[src/rtl/hero_write_rx_pkg.sv]
`default_nettype none
// +----------------------------------------------------------------------+
// | hero_write_rx_pkg                                                    |
// | Shared types and sizing for the hero write bus and its receiver.     |
// | Rev 1.0                                                              |
// +----------------------------------------------------------------------+
package hero_write_rx_pkg;

  function automatic int hero_clog2(input int v);
    int r;
    r = 0;
    while ((1 << r) < v) r++;
    return r;
  endfunction

  localparam logic [1:0] HERO_CYC_IDLE    = 2'd0;
  localparam logic [1:0] HERO_CYC_VALID   = 2'd1;
  localparam logic [1:0] HERO_CYC_DONE    = 2'd2;
  localparam logic [1:0] HERO_CYC_ILLEGAL = 2'd3;

  typedef logic [6:0] sub_def_t;

  typedef struct packed {
    logic [1:0]  cycle_type;
    logic [35:0] wdat;
    sub_def_t    another_type_reference;
    logic        clk_en;
  } hero_write_t;

  typedef struct packed {
    logic [35:0] wdat;
    sub_def_t    sub;
    logic        last;
    logic        trunc;
  } hero_rx_beat_t;

  typedef enum logic [1:0] {
    RX_IDLE = 2'd0,
    RX_PKT  = 2'd1,
    RX_DROP = 2'd2
  } HERO_RX_STATE_E;

  localparam int HERO_RX_DEPTH     = 8;
  localparam int HERO_RX_MAX_BEATS = 16;
  localparam int HERO_RX_CNT_W     = hero_clog2(HERO_RX_DEPTH) + 1;
  localparam int HERO_RX_BCNT_W    = hero_clog2(HERO_RX_MAX_BEATS + 1);
  localparam int HERO_RX_BEAT_W    = $bits(hero_rx_beat_t);

endpackage
`default_nettype wire

[src/rtl/hero_rx_fifo.sv]
`default_nettype none
// +----------------------------------------------------------------------+
// | hero_rx_fifo                                                         |
// | Generic synchronous FIFO with occupancy count and no bypass path.    |
// | Rev 1.0                                                              |
// +----------------------------------------------------------------------+
module hero_rx_fifo
  import hero_write_rx_pkg::*;
#(
  parameter int WIDTH = 45,
  parameter int DEPTH = 8
) (
  input  logic                       clk,
  input  logic                       rst_n,
  input  logic                       push,
  input  logic [WIDTH-1:0]           push_data,
  input  logic                       pop,
  output logic [WIDTH-1:0]           head,
  output logic [hero_clog2(DEPTH):0] cnt,
  output logic                       empty
);

  localparam int AW = hero_clog2(DEPTH);

  logic [WIDTH-1:0] r_mem [DEPTH];
  logic [AW-1:0]    r_wr_ptr;
  logic [AW-1:0]    r_rd_ptr;
  logic [AW:0]      r_cnt;
  logic             w_full;
  logic             w_do_push;
  logic             w_do_pop;

  assign w_full    = (r_cnt == (AW+1)'(DEPTH));
  assign empty     = (r_cnt == '0);
  assign w_do_push = push & ~w_full;
  assign w_do_pop  = pop & ~empty;
  assign cnt       = r_cnt;
  // Head reads as zero when empty so the output is defined straight out of reset.
  assign head      = empty ? '0 : r_mem[r_rd_ptr];

  always_ff @(posedge clk) begin
    if (w_do_push) r_mem[r_wr_ptr] <= push_data;
  end

  always_ff @(posedge clk or negedge rst_n) begin
    if (!rst_n) begin
      r_wr_ptr <= '0;
      r_rd_ptr <= '0;
      r_cnt    <= '0;
    end else begin
      if (w_do_push) r_wr_ptr <= r_wr_ptr + AW'(1);
      if (w_do_pop)  r_rd_ptr <= r_rd_ptr + AW'(1);
      case ({w_do_push, w_do_pop})
        2'b10:   r_cnt <= r_cnt + (AW+1)'(1);
        2'b01:   r_cnt <= r_cnt - (AW+1)'(1);
        default: r_cnt <= r_cnt;
      endcase
    end
  end

endmodule
`default_nettype wire

[src/rtl/hero_write_rx.sv]
`default_nettype none
// +----------------------------------------------------------------------+
// | hero_write_rx                                                        |
// | Hero write bus receiver: framing FSM, beat FIFO and sticky status.   |
// | Rev 1.0                                                              |
// +----------------------------------------------------------------------+
module hero_write_rx
  import hero_write_rx_pkg::*;
#(
  parameter int DEPTH      = HERO_RX_DEPTH,
  parameter int MAX_BEATS  = HERO_RX_MAX_BEATS,
  parameter int DROP_CNT_W = 16
) (
  input  logic                       clk,
  input  logic                       rst_n,
  input  hero_write_t                hero_wr_i,
  output logic                       out_valid_o,
  input  logic                       out_ready_i,
  output hero_rx_beat_t              out_beat_o,
  input  logic                       status_clr_i,
  output logic                       illegal_o,
  output logic                       trunc_o,
  output logic [DROP_CNT_W-1:0]      drop_cnt_o,
  output logic [hero_clog2(DEPTH):0] fifo_cnt_o
);

  localparam int CNT_W  = hero_clog2(DEPTH) + 1;
  localparam int BCNT_W = hero_clog2(MAX_BEATS + 1);

  HERO_RX_STATE_E        r_state;
  HERO_RX_STATE_E        w_state_nxt;
  logic [BCNT_W-1:0]     r_bcnt;
  logic [BCNT_W-1:0]     w_bcnt_nxt;
  logic [BCNT_W-1:0]     w_bcnt_inc;
  logic [CNT_W-1:0]      w_fifo_cnt;
  logic [DROP_CNT_W-1:0] r_drop_cnt;
  logic                  r_illegal;
  logic                  r_trunc;
  logic                  w_is_valid;
  logic                  w_is_done;
  logic                  w_is_beat;
  logic                  w_is_illegal;
  logic                  w_room;
  logic                  w_one_left;
  logic                  w_push;
  logic                  w_drop;
  logic                  w_set_trunc;
  logic                  w_last;
  logic                  w_trunc;
  logic                  w_empty;
  hero_rx_beat_t         w_push_beat;

  assign w_is_valid   = hero_wr_i.clk_en & (hero_wr_i.cycle_type == HERO_CYC_VALID);
  assign w_is_done    = hero_wr_i.clk_en & (hero_wr_i.cycle_type == HERO_CYC_DONE);
  assign w_is_beat    = w_is_valid | w_is_done;
  assign w_is_illegal = hero_wr_i.clk_en & (hero_wr_i.cycle_type == HERO_CYC_ILLEGAL);

  // Room is judged on the registered count; a same-cycle pop is not credited.
  assign w_room     = (w_fifo_cnt < CNT_W'(DEPTH));
  assign w_one_left = (w_fifo_cnt == CNT_W'(DEPTH - 1));
  assign w_bcnt_inc = r_bcnt + BCNT_W'(1);

  always_comb begin
    w_state_nxt = r_state;
    w_bcnt_nxt  = r_bcnt;
    w_push      = 1'b0;
    w_drop      = 1'b0;
    w_set_trunc = 1'b0;
    w_last      = 1'b0;
    w_trunc     = 1'b0;
    case (r_state)
      RX_IDLE, RX_PKT: begin
        if (w_is_beat) begin
          if (w_room) begin
            w_push  = 1'b1;
            w_last  = w_is_done | (w_bcnt_inc == BCNT_W'(MAX_BEATS)) | w_one_left;
            w_trunc = w_last & w_is_valid;
            if (w_is_done) begin
              w_state_nxt = RX_IDLE;
              w_bcnt_nxt  = '0;
            end else if (w_trunc) begin
              w_state_nxt = RX_DROP;
              w_bcnt_nxt  = '0;
              w_set_trunc = 1'b1;
            end else begin
              w_state_nxt = RX_PKT;
              w_bcnt_nxt  = w_bcnt_inc;
            end
          end else begin
            w_drop      = 1'b1;
            w_state_nxt = w_is_done ? RX_IDLE : RX_DROP;
            w_bcnt_nxt  = '0;
          end
        end
      end
      RX_DROP: begin
        if (w_is_beat) begin
          w_drop = 1'b1;
          if (w_is_done) w_state_nxt = RX_IDLE;
        end
      end
      default: begin
        w_state_nxt = RX_IDLE;
        w_bcnt_nxt  = '0;
      end
    endcase
  end

  always_ff @(posedge clk or negedge rst_n) begin
    if (!rst_n) begin
      r_state <= RX_IDLE;
      r_bcnt  <= '0;
    end else begin
      r_state <= w_state_nxt;
      r_bcnt  <= w_bcnt_nxt;
    end
  end

  always_ff @(posedge clk or negedge rst_n) begin
    if (!rst_n) begin
      r_illegal  <= 1'b0;
      r_trunc    <= 1'b0;
      r_drop_cnt <= '0;
    end else if (status_clr_i) begin
      r_illegal  <= 1'b0;
      r_trunc    <= 1'b0;
      r_drop_cnt <= '0;
    end else begin
      if (w_is_illegal) r_illegal <= 1'b1;
      if (w_set_trunc)  r_trunc   <= 1'b1;
      if (w_drop && (r_drop_cnt != '1)) r_drop_cnt <= r_drop_cnt + DROP_CNT_W'(1);
    end
  end

  assign w_push_beat.wdat  = hero_wr_i.wdat;
  assign w_push_beat.sub   = hero_wr_i.another_type_reference;
  assign w_push_beat.last  = w_last;
  assign w_push_beat.trunc = w_trunc;

  hero_rx_fifo #(
    .WIDTH (HERO_RX_BEAT_W),
    .DEPTH (DEPTH)
  ) u_fifo (
    .clk       (clk),
    .rst_n     (rst_n),
    .push      (w_push),
    .push_data (w_push_beat),
    .pop       (out_valid_o & out_ready_i),
    .head      (out_beat_o),
    .cnt       (w_fifo_cnt),
    .empty     (w_empty)
  );

  assign out_valid_o = ~w_empty;
  assign fifo_cnt_o  = w_fifo_cnt;
  assign illegal_o   = r_illegal;
  assign trunc_o     = r_trunc;
  assign drop_cnt_o  = r_drop_cnt;

  // One_left always truncates, so a mid-packet beat must never meet a full FIFO.
  a_no_full_in_pkt : assert property (@(posedge clk) disable iff (!rst_n)
    !((r_state == RX_PKT) && w_is_beat && !w_room));

endmodule
`default_nettype wire

[config.mk]
export PLATFORM = asap7
export DESIGN_NAME = hero_write_rx
export DESIGN_NICKNAME = d
export VERILOG_FILES = /design/src/rtl/hero_write_rx_pkg.sv /design/src/rtl/hero_rx_fifo.sv /design/src/rtl/hero_write_rx.sv
export SDC_FILE = /design/constraint.sdc
export NUM_CORES = 1
export LEC_CHECK = 0
export ABC_AREA = 1
export ABC_CLOCK_PERIOD_IN_PS = 653
export BUFFER_PORTS_ARGS = -buffer_cell BUFx2_ASAP7_75t_R
export CAP_MARGIN = 20
export CORE_MARGIN = 2
export CORE_UTILIZATION = 45
export CORNER = TC
export CTS_CLUSTER_SIZE = 24
export DETAILED_ROUTE_END_ITERATION = 6
export SYNTH_ARGS = -nofsm -noshare
export SYNTH_HDL_FRONTEND = slang
export SYNTH_HIERARCHICAL = 1
export SYNTH_MINIMUM_KEEP_SIZE = 0
export SYNTH_SLANG_ARGS = --single-unit
export TNS_END_PERCENT = 20
[constraint.sdc]
# times in ps, capacitances in fF
create_clock -name clk -period 653 [get_ports clk]
set_input_delay 32.65 -clock clk [delete_from_list [all_inputs] [get_ports clk]]
set_output_delay 32.65 -clock clk [all_outputs]
set_load 3 [all_outputs]
==> results.yml, run 1 <==
synthesis:
  synthMostInstantiatedCell: "AO21x1"
  netlist_top_cells_area: "DFFHQNx1, AO21x1, OR3x1, NAND2x1, NOR2x1"
  synth_area_um2: 299
  synth_cell_type_count: 30
  yosysSeqAreaShare_pct: 39.5
  yosys_warnings: 33
  yosys.area.top_type: "DFFHQNx1"
  synthFlopType: "DFFHQNx1"
  synth_top_area_share_pct: 35.1
  ys_async_sr_fraction_pct: 8.86
  syn_area_per_cell_um2: 0.123
  ys_ff_latch: 395
  synth_commonest_cells: "AO21x1, DFFHQNx1, OR3x1"
  synth_cells: 2433
placed_design:
  portBuffers: 117
  dp.cells: 2647
  hpwl_mm: 3.82
  place_congestion: 0.538
routing:
  postRouteAntennaNets: 0
  drt_iter0_drc: 386
  drc: 0
  maxUsedRoutingLayer: "M5"
  wl_m3_mm: 3.48
  via_count: 21700
  dr_wl_m4_um: 639
  drt-m2-wl_mm: 2.90
  dr.pass1.iters: 4
  viasPerCell: 7.56
  drt_wl_total_mm: 7.11
  post_drt_wl_per_cell_um: 2.47
critical_path:
  rr_worst_depth: 10
  r2r-end: "u_fifo/r_mem[0][23]$_DFFE_PP_"
  cp-end-kind: "primary output"
  crit_type: "reg2out"
  reg2reg_from: "u_fifo/cnt[3]$_DFFE_PN0P_"
  startpoint: "u_fifo/r_rd_ptr[0]$_DFFE_PN0P_"
  crit_fanout: 135
  crit_required_ps: 620
  crit_arrival_ps: 557
  endpoint: "out_beat_o[9]"
  regToRegSetupSlack_ps: 161
  start_kind: "flip-flop"
cts:
  h-tree-depth: 1
  cts_max_path_buffers: 3
  cts_num_sinks: 395
  clk_pin_slew_ps: 17
  clk_latency_ps: 97
  cts_buffers: 24
  cts_tree: "done"
  cts_root_buf: "BUFx8"
outcome:
  violations: "slew limit"
  status: "complete, but fails checks"
min_path:
  hp-class: "in2async"
timing:
  clock_skew_ps: 11.0
  tns_ps: 0
  fmax_mhz: 1700
  report.final.slew_viol_count: 47
  rsz0062_at_grt: "no"
  fin_crit_sh_pct: 90.3
  hold_viol_final: 0
  slew_headroom_pct: -9.94
  fin_crit_ps: 590
  setup_viol_count_final: 0
  worstMarginPinSlew_ps: 352
cells_and_area:
  register_area_um2: 118
  fin_cells: 2873
  multi_input_area_um2: 160
  syn_to_final_growth_pct: 9.42
  fin_nets: 2675
  antenna-diode-count: 0
  num-fill-cells: 3429
  drive_above_1_share_pct: 18.6
  final_core_util_pct: 50.2
floorplan:
  fp.coreArea_um2: 652
  rows: 94
  ios: 118
  die_h_um: 29.8
  start_util_pct: 45.9
  die-area_um2: 887
  fp.dieW_um: 29.8
power:
  irDropWorstVdd_mv: 5.07
  p_leak_nw: 253
  cellPowerDensity_nw_per_um2: 13300
global_routing:
  grt_max_degree: 138
  grt_pass1_vias: 19900
  grtUsageTotal_pct: 9.28
  gr-total-overflow: 0
  grt_pass1_wl_mm: 10.9
run:
  cap_viol_max_count: 0
-- metal layers --
metal / global-route usage, % / up-vias
M1: - / 8460
M2: 22.9 / 12000
M3: 19.1 / 1144
M4: 1.77 / 101
M5: 1.01 / 0
M6: 0 / 0
M7: 0 / -
-- worst min path at each step --
stage / from / to / slack (ps) / cells after the start
final: rst_n / drop_cnt_o[2]$_DFFE_PN0P_ / 5 / 4
after global routing: hero_wr_i[44] / r_state[1]$_DFFE_PN0P_ / 4 / 4
after CTS: hero_wr_i[44] / r_state[1]$_DFFE_PN0P_ / 1 / 4
after detailed placement: r_state[0]$_DFFE_PN0P_ / r_state[0]$_DFFE_PN0P_ / 57 / 1
after global placement: r_state[0]$_DFFE_PN0P_ / r_state[0]$_DFFE_PN0P_ / 57 / 1
after floorplan: rst_n / drop_cnt_o[0]$_DFFE_PN0P_ / 11 / 0
-- layout by cell type, fill, tap and decap left out, drive strengths merged --
cell type,count
NOR3,3
AOI22,1
OA21,59
OAI21,80
DFFASRHQN,35
INV,107
AND3,41
OR2,3
FA,1
TIEHI,35
BUF,370
NAND2,316
AND2,6
NOR2,281
DFFHQN,360
AO21,492
XOR2,12
OR4,1
NAND3,7
OR3,342
AOI21,85
-- through the flow --
step | cell area, um^2 | setup WS, ps | power (mW) | hold WS [ps]
after floorplan | 301 | 204 | 3.41 | 11.5
after global placement | 303 | 188 | 3.72 | 56.9
after detailed placement | 303 | 188 | 3.73 | 57.2
after CTS | 327 | 76.3 | 4.36 | 1.20
after global routing | 327 | 47.1 | 4.51 | 3.97
final | 327 | 63.1 | 4.35 | 5.13
-- layout make-up --
type                       instances  share of cell area (%)
clock inverter                     3                  0.0846
sequential                       395                    36.1
tie                               35                   0.468
clock buffer                      36                    2.99
timing repair buffer             334                    7.88
tap                              236                    2.10
inverter                         104                    1.50
multi-input combinational       1730                    48.9
-- registers in the layout, summed over array words and instances, names as in the netlist --
name,flops
u_fifo/r_wr_ptr,3
r_bcnt,5
u_fifo/r_rd_ptr,3
trunc_o,1
u_fifo/r_mem,360
r_state,2
u_fifo/cnt,4
illegal_o,1
drop_cnt_o,16
-- worst max-delay path, stage by stage, from the launching register on --
cell         delay (ps)
DFFASRHQNx1          77
BUFx6f               75
NAND2x1              53
BUFx3                51
NOR2x1               27
OR3x1                36
OAI21x1              19
NOR2x1               17
BUFx2                26
-- where the power goes --
group | switching, mW | leakage, nW | internal, mW
Clock | 0.261 | 15.5 | 0.316
Combinational | 1.24 | 150 | 0.948
Sequential | 0.234 | 87.7 | 1.35
-- logic make-up (layout without fill, tap and decap cells) --
| group | after synthesis | after routing | synth area share, % |
|---|---|---|---|
| other | 2 | 35 | 0.0292 |
| XOR/XNOR | 12 | 12 | 0.643 |
| AO/OA/AOI/OAI | 717 | 717 | 22.9 |
| flip-flops | 395 | 395 | 39.5 |
| buffers and inverters | 306 | 477 | 6.98 |
| AND/OR/NAND/NOR | 1000 | 1000 | 29.9 |
| adder cells (fa/ha/maj) | 1 | 1 | 0.0682 |
-- what timing repair did --
item,4_1_cts,5_1_grt
hold buffers,186,0
endpoints found under the hold margin,389,0
gates resized for setup,0,0
setup endpoints to repair,0,0
setup buffers,0,0
(Power assumes the default switching activity.)
==> run 2: changes to the inputs <==
==> constraint.sdc (replaced) <==
# times in ps, capacitances in fF
create_clock -name clk -period 653 [get_ports clk]
set_input_delay 130.6 -clock clk [delete_from_list [all_inputs] [get_ports clk]]
set_output_delay 130.6 -clock clk [all_outputs]
set_load 3 [all_outputs]
==> run 2 against run 1 <==
The run still ends with slew limit unresolved. Critical path type unchanged. Global-route usage is 0.27 points lower. Clock skew is 0.90 ps lower. Maximum frequency is 3.9% lower. Register-to-register slack better by 4 ps. Largest power group unchanged. Worst setup slack worse by 24 ps. Total power is 2.3% lower. Wire length is 2.8% lower. Cell count is 6.4% lower. Core utilization is 2.1 points lower. Sequential power hardly changed. Die area stayed put.
==> results.yml, run 2 (synthesis gave the netlist of run 1 again) <==
cts:
  h-tree-depth: 1
  cts_resized: 0
  cts_max_path_buffers: 3
  cts_root_buf: "BUFx8"
  clk_pin_slew_ps: 17
  cts_setup_buffers: 0
  cts_tree: "done"
  cts_num_sinks: 395
  cts_buffers: 23
  cts_hold_buf: 0
  clk_latency_ps: 94
cells_and_area:
  num-fill-cells: 3281
  syn_to_final_growth_pct: 4.76
  largest_reg_flops: 360
  regMostFlops: "u_fifo/r_mem"
  final_common_cell: "AO21x1"
  final_cell_mix: "AO21x1, DFFHQNx1, OR3x1, NAND2x1, NOR2x1"
  finalInstanceArea_um2: 313
  register_area_um2: 118
  multi_input_area_um2: 160
  antenna-diode-count: 0
  fin_nets: 2490
  drive_above_1_share_pct: 12.5
critical_path:
  crit_path_max_incr_delay_ps: 74
  crit_required_ps: 522
  endpoint: "out_beat_o[2]"
  crit_type: "reg2out"
  regToRegSetupSlack_ps: 164
  crit_arrival_ps: 483
  cp-end-kind: "primary output"
  reg2reg_from: "u_fifo/cnt[3]$_DFFE_PN0P_"
  r2r-end: "u_fifo/r_mem[1][26]$_DFFE_PP_"
  cp.buffers_inverters: 4
  rr_worst_depth: 10
  crit_family: "buffers and inverters"
  startpoint: "u_fifo/cnt[1]$_DFFE_PN0P_"
  worstSetupPathDepth: 8
  crit_fanout: 17
  cpMaxStageDelayCell: "INVx2"
  cp_cell_sequence: "NAND2x1 -> NOR2x1 -> BUFx3 -> INVx2 -> BUFx3 -> OAI21x1 -> NOR2x1 -> BUFx2"
  start_kind: "flip-flop"
global_routing:
  grt_use_m3_pct: 18.5
  grtUsageTotal_pct: 9.01
  grtUsagem4_pct: 1.90
  use_m2_pct: 22.0
  grt_max_degree: 138
  grt_pass1_vias: 19000
  grt_pass1_wl_mm: 10.5
  grt-busiest-layer: "M2"
  gr-total-overflow: 0
power:
  p_leak_nw: 239
  irDropWorstVdd_mv: 7.33
  power.total_mw: 4.25
  cellPowerDensity_nw_per_um2: 13600
  p_int_mw: 2.54
  swShare_pct: 40.3
  pwr-share-seq_pct: 37.2
  pwr-share-comb_pct: 49.9
  switching_power_mw: 1.71
  power_frac_clock_pct: 12.9
floorplan:
  fp.dieW_um: 29.8
  rows: 94
  fp.coreArea_um2: 652
  die_h_um: 29.8
  start_util_pct: 45.9
  die-area_um2: 887
  ios: 118
timing:
  hold_viol_final: 0
  rsz0062_at_grt: "no"
  clock_skew_ps: 10.1
  tns_ps: 0
  fmax_mhz: 1630
  setup_viol_count_final: 0
  fin_crit_sh_pct: 94.0
  fin_crit_ps: 614
  worstMarginPinSlew_ps: 324
  slew_headroom_pct: -1.37
  report.final.slew_viol_count: 12
run:
  cap_viol_max_count: 0
outcome:
  violations: "slew limit"
  status: "complete, but fails checks"
min_path:
  hp-class: "reg2reg"
routing:
  drt_iter0_drc: 306
  post_drt_wl_per_cell_um: 2.57
  drc: 0
  viasPerCell: 7.71
  postRouteAntennaNets: 0
  dr.pass1.iters: 4
  drt_wl_total_mm: 6.90
  via_count: 20700
placed_design:
  hpwl_mm: 3.77
  portBuffers: 117
  place_congestion: 0.535
  place_area_um2: 304
==> run 2: worst register-to-register path: stages (launching register included) <==
cell and delay [ps]:
DFFASRHQNx1 71, INVx2 20, INVx1 19, NAND2x1 25
NOR2x1 27, INVx1 15, AOI21x1 37, NAND2x2 22
BUFx6f 60, OR3x1 158, NAND2x1 15
==> run 2: through the flow <==
stage               hold slack (ps)  setup slack (ps)  util (%)  cells
floorplan                      55.1               204         -   2466
global placement               56.9               140      46.6   2649
detailed placement             58.1               135      46.6   2650
CTS                            53.8              32.6      48.1   2689
global route                   53.3              15.6      48.1   2689
finish                         57.4              39.5      48.1   2689
==> run 2: area by class of cell <==
| class | instances | area share, % |
|---|---|---|
| clock buffers | 35 | 2.91 |
| clock inverters | 4 | 0.102 |
| inverters | 104 | 1.56 |
| multi-input cells | 1730 | 51.0 |
| flip-flops and latches | 395 | 37.7 |
| well taps | 236 | 2.20 |
| tie cells | 35 | 0.488 |
| repair buffers | 150 | 3.98 |
==> run 2: how the worst min path moves through the flow <==
stage / startpoint / endpoint / slack, ps / cells after the start
floorplan: r_state[0]$_DFFE_PN0P_ / r_state[0]$_DFFE_PN0P_ / 55 / 1
global placement: r_state[0]$_DFFE_PN0P_ / r_state[0]$_DFFE_PN0P_ / 57 / 1
detailed placement: r_state[0]$_DFFE_PN0P_ / r_state[0]$_DFFE_PN0P_ / 58 / 1
CTS: status_clr_i / drop_cnt_o[15]$_DFFE_PN0P_ / 54 / 2
global route: hero_wr_i[8] / u_fifo/r_mem[2][9]$_DFFE_PP_ / 53 / 2
finish: r_state[0]$_DFFE_PN0P_ / r_state[0]$_DFFE_PN0P_ / 57 / 1
==> run 2: power groups by stage <==
stage,sequential [mW],clock (mW),combinational (mW)
final,1.58,0.549,2.12
after global routing,1.60,0.574,2.24
after CTS,1.58,0.555,2.14
after detailed placement,1.61,0,2.13
after global placement,1.60,0,2.12
after floorplan,1.58,0,1.83
==> run 2: per-layer routing <==
layer	routed length, um	vias up
M7	0	-
M6	0	0
M5	135	0
M4	541	95
M3	3370	955
M2	2860	11600
M1	-	8091
==> run 3: changes to the inputs <==
--- a/config.mk
+++ b/config.mk
@@ -9,11 +9,14 @@
 export ABC_CLOCK_PERIOD_IN_PS = 653
 export BUFFER_PORTS_ARGS = -buffer_cell BUFx2_ASAP7_75t_R
 export CAP_MARGIN = 20
+export CELL_PAD_IN_SITES_DETAIL_PLACEMENT = 2
+export CELL_PAD_IN_SITES_GLOBAL_PLACEMENT = 2
 export CORE_MARGIN = 2
-export CORE_UTILIZATION = 45
+export CORE_UTILIZATION = 44
 export CORNER = TC
 export CTS_CLUSTER_SIZE = 24
 export DETAILED_ROUTE_END_ITERATION = 6
+export PLACE_DENSITY_LB_ADDON = 0.1
 export SYNTH_ARGS = -nofsm -noshare
 export SYNTH_HDL_FRONTEND = slang
 export SYNTH_HIERARCHICAL = 1
==> run 3 against run 2 <==
Critical endpoint is now out_beat_o[26]. Cell count rose by 0.19%. The flow now finishes without violations. Combinational power about the same. Sequential power about the same.
==> results.yml, run 3 (synthesis gave the netlist of run 1 again) <==
power:
  power.total_mw: 4.33
  irDropWorstVdd_mv: 4.01
  p_leak_nw: 241
  cellPowerDensity_nw_per_um2: 13800
critical_path:
  cp_common_cell: "NOR2x1"
  crit_arrival_ps: 486
  regToRegSetupSlack_ps: 170
  r2r-end: "u_fifo/r_mem[6][4]$_DFFE_PP_"
  start_kind: "flip-flop"
  rr_worst_depth: 11
  cp_cell_sequence: "INVx3 -> NAND2x1 -> BUFx3 -> NOR2x1 -> OR3x1 -> OAI21x1 -> NOR2x1 -> BUFx2"
  cp-end-kind: "primary output"
  crit_family: "buffers and inverters"
  crit_type: "reg2out"
  reg2reg_from: "u_fifo/cnt[3]$_DFFE_PN0P_"
  crit_fanout: 43
  crit_path_max_incr_delay_ps: 84
  crit_required_ps: 522
  cp.buffers_inverters: 3
  cpMaxStageDelayCell: "BUFx3"
floorplan:
  ios: 118
  fp.coreArea_um2: 666
  fp.dieW_um: 30.1
  die-area_um2: 905
  start_util_pct: 44.9
  die_h_um: 30.1
  rows: 95
global_routing:
  grt_pass1_wl_mm: 11.8
  gr-total-overflow: 0
  grt_pass1_vias: 21000
  grtUsageTotal_pct: 10.1
  grt_max_degree: 138
cts:
  cts_root_buf: "BUFx8"
  cts_buffers: 23
  cts_tree: "done"
  clk_pin_slew_ps: 17
  clk_latency_ps: 95
  cts_resized: 0
  cts_hold_buf: 0
  cts_setup_buffers: 0
  cts_max_path_buffers: 3
  h-tree-depth: 1
  cts_num_sinks: 395
routing:
  wl_m3_mm: 4.06
  maxUsedRoutingLayer: "M5"
  postRouteAntennaNets: 0
  post_drt_wl_per_cell_um: 2.89
  drt_iter0_drc: 452
  drt-m2-wl_mm: 3.14
  dr_wl_m4_um: 464
  dr.pass1.iters: 4
  viasPerCell: 7.90
  drt_wl_total_mm: 7.78
  drc: 0
  via_count: 21300
timing:
  rsz0062_at_grt: "no"
  fin_crit_ps: 616
  clock_skew_ps: 10.5
  fin_crit_sh_pct: 94.4
  report.final.slew_viol_count: 0
  tns_ps: 0
  hold_viol_final: 0
  setup_viol_count_final: 0
  slew_headroom_pct: 19.6
  fmax_mhz: 1620
  worstMarginPinSlew_ps: 257
min_path:
  whs_endpoint: "r_state[0]$_DFFE_PN0P_"
  whs_path_depth: 1
  min-delay-start: "r_state[0]$_DFFE_PN0P_"
  hp-class: "reg2reg"
placed_design:
  hpwl_mm: 4.48
  place_congestion: 0.530
  portBuffers: 117
run:
  cap_viol_max_count: 0
outcome:
  status: "complete, no violations"
cells_and_area:
  antenna-diode-count: 0
  largest_reg_flops: 360
  drive_above_1_share_pct: 12.6
  fin_nets: 2493
  final_cell_mix: "AO21x1, DFFHQNx1, OR3x1, NAND2x1, NOR2x1"
  final_common_cell: "AO21x1"
  regMostFlops: "u_fifo/r_mem"
  syn_to_final_growth_pct: 5.16
run 3: layout make-up:
class                      count  area, um^2
tap                          238        6.94
clock buffer                  36        10.1
fill                        4352         352
timing repair buffer         153        12.7
clock inverter                 3       0.248
multi-input combinational   1730         160
tie                           35        1.53
sequential                   395         118
inverter                     104        4.90
run 3: report_power, final:
part	internal (mW)	leakage [nW]	switching, mW
Clock	0.330	16.1	0.260
Sequential	1.35	87.7	0.240
Combinational	0.902	138	1.25
run 3: how the worst max path moves through the flow:
stage,from,to,cells past startpoint
after floorplan,u_fifo/cnt[1]$_DFFE_PN0P_,u_fifo/cnt[2]$_DFFE_PN0P_,15
after global placement,hero_wr_i[0],u_fifo/r_mem[4][3]$_DFFE_PP_,12
after detailed placement,hero_wr_i[0],u_fifo/r_mem[4][0]$_DFFE_PP_,12
after CTS,u_fifo/r_rd_ptr[1]$_DFFE_PN0P_,out_beat_o[26],8
after global routing,u_fifo/r_rd_ptr[1]$_DFFE_PN0P_,out_beat_o[27],8
final,u_fifo/r_rd_ptr[1]$_DFFE_PN0P_,out_beat_o[26],8
run 3: metal layers:
| metal | vias up | GRT usage (%) |
|---|---|---|
| M7 | - | 0 |
| M3 | 789 | 22.5 |
| M1 | 8097 | - |
| M4 | 110 | 1.56 |
| M2 | 12300 | 23.3 |
| M5 | 0 | 0.980 |
| M6 | 0 | 0 |
run 3: through the flow:
| stage | cell area, um^2 | hold WS [ps] | util (%) | setup WS, ps | cells |
|---|---|---|---|---|---|
| global placement | 304 | 56.5 | 45.6 | 142 | 2654 |
| finish | 315 | 56.4 | 47.2 | 36.8 | 2694 |
| global route | 315 | 53.5 | 47.2 | 16.4 | 2694 |
| detailed placement | 304 | 57.2 | 45.7 | 131 | 2655 |
| CTS | 315 | 53.0 | 47.2 | 38.8 | 2694 |
| floorplan | 301 | 55.1 | - | 204 | 2466 |
